**src/rtl/multi_cycle_ctrl.sv**
```systemverilog
// Multi-cycle MIPS-subset control unit: FETCH/DECODE/EXE/MEM/WB/BRANCH/JUMP sequencing,
// datapath control decode, illegal-instruction flag and retired-instruction counter.
module multi_cycle_ctrl (
  input  logic        clk,
  input  logic        rst,
  input  logic [5:0]  OpCode,
  input  logic [5:0]  funct,
  input  logic        Zero,
  input  logic        mem_ready,
  output logic        PCWr,
  output logic        IRWr,
  output logic [1:0]  PCSrc,
  output logic        RegDst,
  output logic        RegW,
  output logic        MemR,
  output logic        MemW,
  output logic        Mem2R,
  output logic        IorD,
  output logic        AluSrcA,
  output logic [1:0]  AluSrcB,
  output logic [1:0]  ExtOp,
  output logic [4:0]  Aluctrl,
  output logic [3:0]  state,
  output logic        illegal,
  output logic [31:0] instr_cnt
);

  typedef enum logic [3:0] {
    S_FETCH  = 4'd0,
    S_DECODE = 4'd1,
    S_EXE    = 4'd2,
    S_MEM_RD = 4'd3,
    S_MEM_WR = 4'd4,
    S_WB_ALU = 4'd5,
    S_WB_MEM = 4'd6,
    S_BRANCH = 4'd7,
    S_JUMP   = 4'd8
  } state_e;

  localparam logic [5:0] OP_R    = 6'b000000;
  localparam logic [5:0] OP_ADDI = 6'b001000;
  localparam logic [5:0] OP_ORI  = 6'b001101;
  localparam logic [5:0] OP_SLTI = 6'b001010;
  localparam logic [5:0] OP_LUI  = 6'b001111;
  localparam logic [5:0] OP_LW   = 6'b100011;
  localparam logic [5:0] OP_SW   = 6'b101011;
  localparam logic [5:0] OP_BEQ  = 6'b000100;
  localparam logic [5:0] OP_BNE  = 6'b000101;
  localparam logic [5:0] OP_J    = 6'b000010;

  localparam logic [4:0] ALUOP_ADDU = 5'd0;
  localparam logic [4:0] ALUOP_SUBU = 5'd1;
  localparam logic [4:0] ALUOP_ADD  = 5'd2;
  localparam logic [4:0] ALUOP_SUB  = 5'd3;
  localparam logic [4:0] ALUOP_AND  = 5'd4;
  localparam logic [4:0] ALUOP_OR   = 5'd5;
  localparam logic [4:0] ALUOP_SLL  = 5'd6;
  localparam logic [4:0] ALUOP_SRL  = 5'd7;
  localparam logic [4:0] ALUOP_SLT  = 5'd8;
  localparam logic [4:0] ALUOP_EQL  = 5'd9;
  localparam logic [4:0] ALUOP_BNE  = 5'd10;

  localparam logic [1:0] EXT_ZERO    = 2'd0;
  localparam logic [1:0] EXT_SIGNED  = 2'd1;
  localparam logic [1:0] EXT_HIGHPOS = 2'd2;

  state_e      state_q, state_d;
  logic [5:0]  op_q, op_d;
  logic [5:0]  funct_q, funct_d;
  logic [31:0] instr_cnt_q, instr_cnt_d;
  logic        retire;

  function automatic logic r_funct_ok(input logic [5:0] f);
    case (f)
      6'b100001, 6'b100011, 6'b100000, 6'b100010, 6'b100100,
      6'b100101, 6'b000000, 6'b000010, 6'b101010: r_funct_ok = 1'b1;
      default:                                    r_funct_ok = 1'b0;
    endcase
  endfunction

  function automatic logic [4:0] r_alu(input logic [5:0] f);
    case (f)
      6'b100001: r_alu = ALUOP_ADDU;
      6'b100011: r_alu = ALUOP_SUBU;
      6'b100010: r_alu = ALUOP_SUB;
      6'b100100: r_alu = ALUOP_AND;
      6'b100101: r_alu = ALUOP_OR;
      6'b000000: r_alu = ALUOP_SLL;
      6'b000010: r_alu = ALUOP_SRL;
      6'b101010: r_alu = ALUOP_SLT;
      default:   r_alu = ALUOP_ADD;
    endcase
  endfunction

  always_comb begin
    state_d     = state_q;
    op_d        = op_q;
    funct_d     = funct_q;
    retire      = 1'b0;
    PCWr        = 1'b0;
    IRWr        = 1'b0;
    PCSrc       = 2'b00;
    RegDst      = 1'b0;
    RegW        = 1'b0;
    MemR        = 1'b0;
    MemW        = 1'b0;
    Mem2R       = 1'b0;
    IorD        = 1'b0;
    AluSrcA     = 1'b0;
    AluSrcB     = 2'b00;
    ExtOp       = EXT_ZERO;
    Aluctrl     = ALUOP_ADD;
    illegal     = 1'b0;

    case (state_q)
      S_FETCH: begin
        MemR    = 1'b1;
        AluSrcB = 2'b01;
        Aluctrl = ALUOP_ADDU;
        PCWr    = mem_ready;
        IRWr    = mem_ready;
        if (mem_ready) state_d = S_DECODE;
      end
      S_DECODE: begin
        // IR is stable here, so decode straight from OpCode/funct and latch them.
        op_d    = OpCode;
        funct_d = funct;
        AluSrcB = 2'b10;
        ExtOp   = EXT_SIGNED;
        Aluctrl = ALUOP_ADD;
        case (OpCode)
          OP_R: begin
            if (r_funct_ok(funct)) state_d = S_EXE;
            else begin
              state_d = S_FETCH;
              illegal = 1'b1;
            end
          end
          OP_ADDI, OP_ORI, OP_SLTI, OP_LUI, OP_LW, OP_SW: state_d = S_EXE;
          OP_BEQ, OP_BNE: state_d = S_BRANCH;
          OP_J:           state_d = S_JUMP;
          default: begin
            state_d = S_FETCH;
            illegal = 1'b1;
          end
        endcase
      end
      S_EXE: begin
        AluSrcA = 1'b1;
        case (op_q)
          OP_R: Aluctrl = r_alu(funct_q);
          OP_ADDI, OP_LW, OP_SW: begin
            AluSrcB = 2'b10;
            ExtOp   = EXT_SIGNED;
          end
          OP_SLTI: begin
            AluSrcB = 2'b10;
            ExtOp   = EXT_SIGNED;
            Aluctrl = ALUOP_SLT;
          end
          OP_ORI: begin
            AluSrcB = 2'b10;
            Aluctrl = ALUOP_OR;
          end
          OP_LUI: begin
            AluSrcB = 2'b10;
            ExtOp   = EXT_HIGHPOS;
            Aluctrl = ALUOP_ADDU;
          end
          default: ;
        endcase
        if (op_q == OP_LW)      state_d = S_MEM_RD;
        else if (op_q == OP_SW) state_d = S_MEM_WR;
        else                    state_d = S_WB_ALU;
      end
      S_MEM_RD: begin
        MemR = 1'b1;
        IorD = 1'b1;
        if (mem_ready) state_d = S_WB_MEM;
      end
      S_MEM_WR: begin
        MemW = 1'b1;
        IorD = 1'b1;
        if (mem_ready) begin
          state_d = S_FETCH;
          retire  = 1'b1;
        end
      end
      S_WB_ALU: begin
        RegW    = 1'b1;
        RegDst  = (op_q == OP_R);
        state_d = S_FETCH;
        retire  = 1'b1;
      end
      S_WB_MEM: begin
        RegW    = 1'b1;
        Mem2R   = 1'b1;
        state_d = S_FETCH;
        retire  = 1'b1;
      end
      S_BRANCH: begin
        AluSrcA = 1'b1;
        PCSrc   = 2'b01;
        PCWr    = Zero;
        Aluctrl = (op_q == OP_BNE) ? ALUOP_BNE : ALUOP_EQL;
        state_d = S_FETCH;
        retire  = 1'b1;
      end
      S_JUMP: begin
        PCSrc   = 2'b10;
        PCWr    = 1'b1;
        state_d = S_FETCH;
        retire  = 1'b1;
      end
      default: state_d = S_FETCH;
    endcase

    instr_cnt_d = retire ? instr_cnt_q + 32'd1 : instr_cnt_q;

    // Architectural side effects are suppressed for the whole reset assertion.
    if (!rst) begin
      PCWr    = 1'b0;
      IRWr    = 1'b0;
      RegW    = 1'b0;
      MemW    = 1'b0;
      illegal = 1'b0;
    end
  end

  always_ff @(posedge clk) begin
    if (!rst) begin
      state_q     <= S_FETCH;
      op_q        <= 6'd0;
      funct_q     <= 6'd0;
      instr_cnt_q <= 32'd0;
    end else begin
      state_q     <= state_d;
      op_q        <= op_d;
      funct_q     <= funct_d;
      instr_cnt_q <= instr_cnt_d;
    end
  end

  assign state     = state_q;
  assign instr_cnt = instr_cnt_q;

endmodule

```
**config.mk**
```make
export PLATFORM = asap7
export DESIGN_NAME = multi_cycle_ctrl
export DESIGN_NICKNAME = d
export VERILOG_FILES = /design/src/rtl/multi_cycle_ctrl.sv
export SDC_FILE = /design/constraint.sdc
export NUM_CORES = 1
export LEC_CHECK = 0
export ABC_AREA = 1
export BUFFER_PORTS_ARGS = -buffer_cell BUFx2_ASAP7_75t_R
export CORE_MARGIN = 3
export CORE_UTILIZATION = 61
export CORNER = BC
export CTS_CLUSTER_DIAMETER = 10
export CTS_CLUSTER_SIZE = 14
export DETAILED_ROUTE_END_ITERATION = 7
export PLACE_DENSITY = 0.95
export SLEW_MARGIN = 5
export SYNTH_ARGS = -nofsm -noshare
export SYNTH_HDL_FRONTEND = slang
export SYNTH_SLANG_ARGS = --single-unit
```
**constraint.sdc**
```tcl
# times in ps, capacitances in fF
create_clock -name clk -period 557 [get_ports clk]
set_input_delay 111.4 -clock clk [delete_from_list [all_inputs] [get_ports clk]]
set_output_delay 111.4 -clock clk [all_outputs]
set_load 5 [all_outputs]
```
# == After elaboration in Yosys (flattened, before gate mapping) ==
# Cells that the tools add are included.
# word_totals
ff_bits,48
in_bits,16
word_cells,103
# classes
muxes,39
n_eq_ne,42
n_addsub,1
n_reduce_logical,17
# op_table
op,count
$eq 6x6->1 const B,17
$eq 6x4->1 const B,8
$add 32x1->32 const B,1
$pmux 4 s4,2
$pmux 4 s8,1
$logic_not 6->1,4
$mux 1,20
$pmux 4 s5,1
$eq 6x2->1 const B,3
$eq 6x3->1 const B,3
$reduce_or 9->1,2
$eq 4x3->1 const B,4
$mux 4,3
$pmux 2 s2,3
$pmux 4 s3,1
$reduce_or 6->1,2
$reduce_or 2->1,5
$eq 4x2->1 const B,2
$reduce_or 4->1,2
$mux 2,3
$ne 2x2->1 const B,3
$pmux 2 s3,1
$eq 4x1->1 const B,1
$eq 4x4->1 const B,1
other kinds (5),6

# == Depth between registers and ports, before layout ==
# Gate-level depths: netlist of the first run.
# logic_depth
word_depth,9
ltp_mapped,12
ltp_nobuf,11

# == Worst setup path before layout of the first run ==
# Ideal clock, no wire load.
# synth_timing
path_kind,input to output
startpoint,input port OpCode[5]
endpoint,output port illegal
required_ps,445.6
cell_stages,7
arrival_ps,214.7
setup_slack_ps,230.9
cell_sequence,NOR2x1 > AND3x1 > AND3x1 > AOI21x1 > NAND2x1 > NOR2x1 > AND2x2
# synth_between
elab_chain_cells,5
# synth_lines
element,line_no,source
from (decl),6,"input logic [5:0] OpCode,"
"$eq 6x2->1, or another cell as far along",131,case (OpCode)
$reduce_or 9->1 (no source line),-,
$pmux 1 s2 (*),131,
$mux 1 (*),115,case (state_q)
$mux 1 (*),221,if (!rst) begin
to (decl),24,"output logic illegal,"
# Mark *: on every way between the ends. The rest lies on a longest branch, timed or not.

# == Worst setup path in the final report of the first run ==
# layout_timing
startpoint,"register state_q[1], in the netlist state[1]"
endpoint,output port illegal
# layout_between
elab_chain_cells,3
# layout_lines
element,line_no,source
from (decl),67,"state_e state_q, state_d;"
from (signal assigned),237,state_q <= state_d;
$eq 4x1->1,115,
$mux 1,115,
$mux 1,221,
# No other way between the ends.

==> out/qor.yml, run 1 <==
placed_cells: 565
finalSetupTns_ps: 0
drcViolationCount: 0
wl_per_cell_um: 1.94
io_pins: 73
dp_hpwl_um: 925
irDropWorstVdd_mv: 1.65
crit_required_ps: 446
start_kind: "flip-flop"
place_congestion: 0.556
power_density_mw_per_mm2: 5680
grt-busiest-layer: "M3"
relSlewSlack_pct: 67.1
cts_resized: 0
grt_pass1_vias: 3632
cp_data_arrival_time_ps: 286
post-route-util_pct: 72.4
ys_ff_latch: 48
setup_viol: 0
via_per_inst: 6.68
p_leak_uw: 0.0338
yosys_warnings: 1
skew_ps: 5.87
gr-usage-all-layers_pct: 5.87
cts_tree: "done"
synth_area_per_cell_um2: 0.111
start_util_pct: 63.6
grt_pass1_wl_um: 1760
die_y_um: 15.0
grt_util_m4_pct: 3.36
place_area_um2: 55.1
num_antenna_cells: 0
cts_sinks: 48
numPortBuffers: 71
cts_hold_buf: 0
async_flop_share_pct: 0
first_iter_violations: 74
cts-root-buf: "BUFx2"
syn_inst: 441
ctsLongestPathBuffers: 2
cts_buffers: 5
routed_wirelength_um: 1110
synth_cell_types: 29
worstMarginPinSlew_ps: 105
clock_latency_ps: 44
worstPathMaxFanout: 16
detail-route-antenna-nets: 0
grt_overflow: 0
fmax_ghz: 2.52
fin_area_um2: 55.8
fin_crit_sh_pct: 71.3
cts-htree-levels: 2
synth-main-ff-cell: "DFFHQNx1"
cts_setup_buffers: 0
vias: 3827
outcome: "finished, final reports clean"
m2_usage_pct: 11.0
path_clk_slew_ps: 35
finalMaxSlewViolations: 0
hold_path_class: "flip-flop to flip-flop"
cap_violations: 0
synth_area_um2: 48.9
die_x_um: 15.0
use_m3_pct: 12.1
worstSetupEndpointType: "output port"
grt_setup_unrepaired: "false"
fin_total_pwr_uw: 317
die-area_um2: 224
grt_max_degree: 36
syn_to_final_growth_pct: 13.9
drive_gt1_share_pct: 30.5
hold_violations: 0
num_rows: 32
first_pass_iters: 2
min_period_ps: 397
synth_nets: 457
instances_no_fill: 573
ys_seq_area_share_pct: 28.6
critical_path_class: "flip-flop to output port"
layout.nets: 524
core-area_um2: 77.0
## layout make-up
type                            instances  area, um^2
Multi-Input combinational cell        299        30.3
Clock inverter                          3       0.277
Tie cell                                1      0.0437
Inverter                               81        3.63
Tap cell                               64        1.87
Clock buffer                            5       0.365
Sequential cell                        48        14.0
Timing Repair Buffer                   72        5.26
Fill cell                             398        21.2
## worst max-delay path, stage by stage, from the launching register on
cell      delay (ps)
DFFHQNx1          51
INVx1             24
NOR2x1            16
AND2x2            36
INVx1             47
NOR3x1            25
AND2x2            19
BUFx2             19
## worst paths after layout
path                        end  slack, ps  cells after the start      from
hold reg to reg         op_q[4]         41                      1   op_q[4]
setup reg to reg  instr_cnt[20]        278                     11  state[0]
setup / recovery        illegal        160                      7  state[1]
hold / removal          op_q[4]         41                      1   op_q[4]
## metal layers
| metal | share of wire [%] | wire length (um) |
|---|---|---|
| M2 | 32 | 356 |
| M3 | 49 | 541 |
| M4 | 14 | 160 |
| M5 | 4.8 | 53 |
| M6 | 0 | 0 |
| M7 | 0 | 0 |
## synthesized netlist by cell type (7+ instances only)
cell type,instances,share of area [%]
AND2x2,20,3.6
AND3x1,39,7.0
AND4x1,9,1.9
AO21x1,21,3.8
AOI21x1,26,6.2
BUFx2,11,1.6
DFFHQNx1,48,29
INVx1,77,6.9
NAND2x1,43,7.7
NAND2x2,7,2.1
NOR2x1,43,7.7
OA21x2,37,7.7
OAI21x1,20,4.8
OR4x1,7,1.5
## through the flow
stage                     hold slack (ps)  setup slack, ps
after CTS                            41.0              163
final                                41.2              160
after floorplan                      37.6              231
after global placement               39.3              176
after global routing                 43.0              151
after detailed placement             39.9              174
## cell families after synthesis
group | after synthesis | synth area share (%)
flops | 48 | 28.6
compound gates | 110 | 24.3
xor+xnor | 1 | 0.328
other cells | 1 | 0.0894
simple gates | 188 | 37.3
buf+inv | 93 | 9.35
## placed cells by master (no fill, tap or decap), types with 2 or more instances in the layout
master and n:
INVx1 77, BUFx2 76, DFFHQNx1 48, NAND2x1 43, NOR2x1 43, AND3x1 39, OA21x2 37, AOI21x1 26
AO21x1 21, AND2x2 20, OAI21x1 20, AND4x1 9, NAND2x2 7, OR4x1 7, NOR3x1 6, NAND3x1 6
INVx2 3, NOR2x2 3, OR5x1 2, AND5x1 2, AOI211x1 2, OA211x2 2, INVx5 2
## power breakdown
group / total (uW) / leakage [uW] / switching (uW) / internal [uW]
Combinational: 102 / 0.0255 / 62.7 / 38.9
Clock: 64.5 / 0.000429 / 47.6 / 16.9
Sequential: 150 / 0.00787 / 9.20 / 141
Total: 317 / 0.0338 / 120 / 197
## registers in the layout, summed over array words and instances (netlist names)
signal	flops
op_q	6
instr_cnt	32
state	4
funct_q	6
(Power assumes the default switching activity.)
==> run 2, diff against run 1 <==
CORE_UTILIZATION = 57   (was 61)
PLACE_DENSITY = 0.91   (was 0.95)
clock period = 385 ps   (was 557 ps; I/O delays follow)
==> run 2 against run 1 <==
Against the previous run:
- global-route usage about the same
- clock skew increased by 0.32 ps
- sequential share of layout area decreased by 0.16 points
- sequential cell count unchanged
- final cell count increased by 0.35%
- power increased by 54%
==> out/qor.yml, run 2 (same netlist as run 1, synthesis figures left out) <==
power_density_mw_per_mm2: 8680
path_buf_inv: 3
cap_violations: 0
fin_total_pwr_uw: 487
numPortBuffers: 71
grt_overflow: 0
worstMarginPinSlew_ps: 111
skew_ps: 6.19
m4_length_um: 163
num_rows: 33
min_from: "op_q[4]"
grt_pass1_vias: 3772
fin_crit_sh_pct: 92.8
worstPathMaxFanout: 16
grt_pass1_wl_um: 1810
vias: 3945
hold_violations: 0
start_kind: "flip-flop"
first_pass_iters: 4
setup_viol: 0
slowest_delay_ps: 51
fillCellCount: 403
die-area_um2: 233
cts-htree-levels: 2
start_util_pct: 59.5
cts_resized: 0
largest_reg_flops: 32
finalSetupTns_ps: 0
worstPathCellList: "INVx1 -> NOR2x1 -> AND2x2 -> INVx1 -> NOR3x1 -> AND2x2 -> BUFx2"
die_y_um: 15.3
clock_latency_ps: 44
critical_path_class: "flip-flop to output port"
wl_m3_um: 550
cts_setup_buffers: 0
io_pins: 73
irDropWorstVdd_mv: 3.08
drcViolationCount: 0
mostFrequentLayoutCells: "77 x INVx1, 76 x BUFx2, 48 x DFFHQNx1"
ctsLongestPathBuffers: 2
rrSetupSlack_ps: 107
fmax_ghz: 2.80
cts_tree: "done"
path_delay_family: "simple AND/OR/NAND/NOR gates"
die_x_um: 15.3
cts_buffers: 5
dp_hpwl_um: 943
crit_required_ps: 308
min_period_ps: 357
path_clk_slew_ps: 31
relSlewSlack_pct: 65.3
place_congestion: 0.540
num_antenna_cells: 0
finalMaxSlewViolations: 0
reg2reg_from: "state[0]"
layout.nets: 524
hold_path_class: "flip-flop to flip-flop"
worstSetupEndpointType: "output port"
whs_endpoint: "op_q[4]"
holdPathStages: 1
gr-usage-all-layers_pct: 5.87
p_leak_uw: 0.0342
routed_wirelength_um: 1140
layout_commonest_cell: "INVx1"
cts_hold_buf: 0
grt_setup_unrepaired: "false"
wl_m2_um: 361
drive_gt1_share_pct: 30.5
core-area_um2: 82.3
multiInputGateArea_um2: 30.3
cp_data_arrival_time_ps: 280
first_iter_violations: 64
cts_sinks: 48
cts-root-buf: "BUFx2"
outcome: "finished, final reports clean"
r2r_end: "instr_cnt[20]"
r2r_cells: 11
cpMaxStageDelayCell: "DFFHQNx1"
grt_max_degree: 36
post-route-util_pct: 68.2
wl_per_cell_um: 1.98
regArea_um2: 14.0
detail-route-antenna-nets: 0
fin_hold_ws_ps: 41.4
via_per_inst: 6.86
syn_to_final_growth_pct: 14.7
## run 2: how the worst max path moves through the flow
stage	from	endpoint	cells after the start
6_report	state[1]	illegal	7
5_1_grt	state[1]	illegal	7
4_1_cts	state[1]	illegal	7
3_5_place_dp	state[1]	illegal	7
3_3_place_gp	state[1]	illegal	7
2_1_floorplan	state[1]	AluSrcB[1]	6
## run 2: area by class of cell
type,count,area share [%]
Timing Repair Buffer,72,9.38
Multi-Input combinational cell,299,54.0
Tap cell,66,3.43
Tie cell,1,0.0779
Sequential cell,48,24.9
Inverter,81,6.47
Clock buffer,8,1.69
## run 2: through the flow
stage | area, um^2 | cells | setup WS, ps
floorplan | 48.9 | 441 | 122
global placement | 55.2 | 567 | 84.7
detailed placement | 55.2 | 567 | 79.5
CTS | 56.1 | 575 | 29.3
global route | 56.1 | 575 | 13.9
finish | 56.1 | 575 | 27.7
## run 2: metal layers
layer / share of wire, % / vias to the layer above / GRT usage (%)
M6: 0 / 0 / 0
M4: 14 / 45 / 3.47
M5: 5.5 / 0 / 1.99
M1: - / 1573 / -
M7: 0 / - / 0
M2: 32 / 2093 / 10.8
M3: 48 / 234 / 12.3
## run 2: where the power goes
part	switching (uW)	leakage, uW	total, uW	internal, uW
registers	13.4	0.00787	218	204
clock network	62.4	0.000761	122	59.4
logic	91.3	0.0255	148	56.2
## run 2: worst reg2reg max path, stage by stage, from the launching register on
cell and delay [ps]:
DFFHQNx1 62, NAND2x2 21, INVx2 14, NAND2x2 13, NAND2x2 29, INVx4 38, NOR2x2 27, NAND2x2 17
NOR2x2 15, NAND2x2 13, NAND2x1 9, AOI21x1 12
==> run 3, diff against run 2 <==
ABC_AREA = not set   (was 1)
CORE_UTILIZATION = 56   (was 57)
PLACE_DENSITY = 0.9   (was 0.91)
==> run 3 against run 2 <==
Against the previous run:
- clock-buffer cell count unchanged
- worst setup slack gained 24 ps
- maximum frequency increased by 7.1%
- synthesized area shrank 7.4%
- critical path type unchanged
- largest power group unchanged
==> out/qor.yml, run 3 <==
layout_setup_ws_ps: 51.5
fin_total_pwr_uw: 464
synth_nets: 406
gr-usage-all-layers_pct: 5.62
critical_path_class: "flip-flop to output port"
num_antenna_cells: 0
first_pass_iters: 4
die_x_um: 15.0
synth_cell_types: 36
cp_data_arrival_time_ps: 257
grt_pass1_vias: 3451
rrSetupSlack_ps: 163
fmax_ghz: 3.00
place_area_um2: 50.7
synth_area_per_cell_um2: 0.116
instances_no_fill: 513
routed_wirelength_um: 1070
num_rows: 32
setup_viol: 0
cp_common_cell: "OA211x2"
ys_ff_latch: 48
synth_top_area_share_pct: 30.9
placed_cells: 505
slowest_delay_ps: 57
io_pins: 73
die-area_um2: 225
layout_commonest_cell: "BUFx2"
numPortBuffers: 71
worstPathMaxFanout: 12
fillCellCount: 432
wl_m2_um: 342
cts_sinks: 48
drive_gt1_share_pct: 39.9
yosys_warnings: 1
async_flop_share_pct: 0
min_period_ps: 334
die_y_um: 15.0
synth.largest_area_cell: "DFFHQNx1"
synth_commonest_cells: "59 x INVx1, 48 x DFFHQNx1, 30 x AND3x1"
cts_buffers: 5
place_ws_ps: 96.3
grt_max_degree: 32
yosysMostFrequentCell: "INVx1"
wl_per_cell_um: 2.09
synth_area_um2: 45.3
wl_m3_um: 544
detail-route-antenna-nets: 0
finalMaxSlewViolations: 0
worstPathCellList: "AND2x2 -> AND3x1 -> OA211x2 -> OA211x2 -> BUFx2"
syn_to_final_growth_pct: 13.1
via_per_inst: 7.13
drcViolationCount: 0
fin_area_um2: 51.3
m4_length_um: 136
cts_resized: 0
hold_violations: 0
finalSetupTns_ps: 0
cts-htree-levels: 2
largest_reg_flops: 32
cts_hold_buf: 0
start_util_pct: 58.5
ys_seq_area_share_pct: 30.9
cts_setup_buffers: 0
grt_setup_unrepaired: "false"
worstSetupEndpointType: "output port"
vias: 3658
clock_latency_ps: 43
fin_crit_sh_pct: 86.6
cts-root-buf: "BUFx2"
cts_tree: "done"
grt_overflow: 0
mostFrequentLayoutCells: "78 x BUFx2, 59 x INVx1, 48 x DFFHQNx1"
p_leak_uw: 0.0329
path_clk_slew_ps: 30
ctsLongestPathBuffers: 2
layout.nets: 464
cpMaxStageDelayCell: "DFFHQNx1"
syn_inst: 390
first_iter_violations: 71
power_density_mw_per_mm2: 9050
crit_required_ps: 308
dp_hpwl_um: 875
relSlewSlack_pct: 66.7
start_kind: "flip-flop"
place_congestion: 0.537
hold_path_class: "flip-flop to flip-flop"
cap_violations: 0
synth_area_leaders: "DFFHQNx1 31%, OA211x2 6.4%, AND3x1 5.8%"
core-area_um2: 77.4
skew_ps: 4.04
outcome: "finished, final reports clean"
irDropWorstVdd_mv: 2.22
worstMarginPinSlew_ps: 107
synth-main-ff-cell: "DFFHQNx1"
grt_pass1_wl_um: 1670
run 3: cell count changes after synthesis, moves of 6 or more:
cell and change:
AND3x1 -9, AOI21x1 -21, OR4x1 +8, NOR2x1 -27, NAND3x1 -6, AO31x2 +7, NAND2x1 -23, OA211x2 +23
OR2x2 +7, NAND2x2 -6, OAI21x1 -10, OR3x1 +26, OA21x2 -17, INVx1 -18
run 3: worst max-delay path, delay by kind of cell (launching register included):
kind	cells	cell delay (ps)
compound gates	2	67
buf+inv	1	20
flops	1	57
simple gates	2	67
run 3: per-layer routing:
layer | up-vias | global-route usage [%] | part of all wire, %
M7 | - | 0 | 0
M2 | 1902 | 10.2 | 32
M4 | 55 | 3.22 | 13
M3 | 237 | 11.9 | 51
M5 | 0 | 1.76 | 4.4
M1 | 1464 | - | -
M6 | 0 | 0 | 0
run 3: final cells by class:
type / count / area [um^2] / share of cell area, %
tap: 64 / 1.87 / 3.64
multi-input combinational: 258 / 26.7 / 52.1
sequential: 48 / 14.0 / 27.3
timing repair buffer: 72 / 5.26 / 10.3
inverter: 62 / 2.77 / 5.40
tie: 1 / 0.0437 / 0.0853
clock buffer: 8 / 0.627 / 1.22
run 3: final timing paths:
kind,from,end,depth (start not counted)
max,state[3],illegal,5
min,instr_cnt[20],instr_cnt[20],1
max reg2reg,state[1],instr_cnt[14],5
min reg2reg,instr_cnt[20],instr_cnt[20],1
run 3: report_power, final:
group,internal [uW],total (uW),switching [uW]
Sequential,205,223,18.0
Combinational,68.9,150,81.3
Clock,30.5,90.6,60.1
run 3: stage by stage:
stage | hold slack, ps | utilization, %
after floorplan | 36.7 | -
after global placement | 38.1 | 65.4
after detailed placement | 38.2 | 65.4
after CTS | 39.3 | 66.2
after global routing | 41.2 | 66.2
final | 39.4 | 66.2
run 3: cell families (layout without fill, tap and decap cells):
family	after synthesis	in the layout	synth area share, %
AO/OA/AOI/OAI	99	99	25.9
XOR/XNOR	5	5	1.80
buffers and inverters	83	142	10.1
flip-flops	48	48	30.9
other	1	1	0.0965
AND/OR/NAND/NOR	154	154	31.2
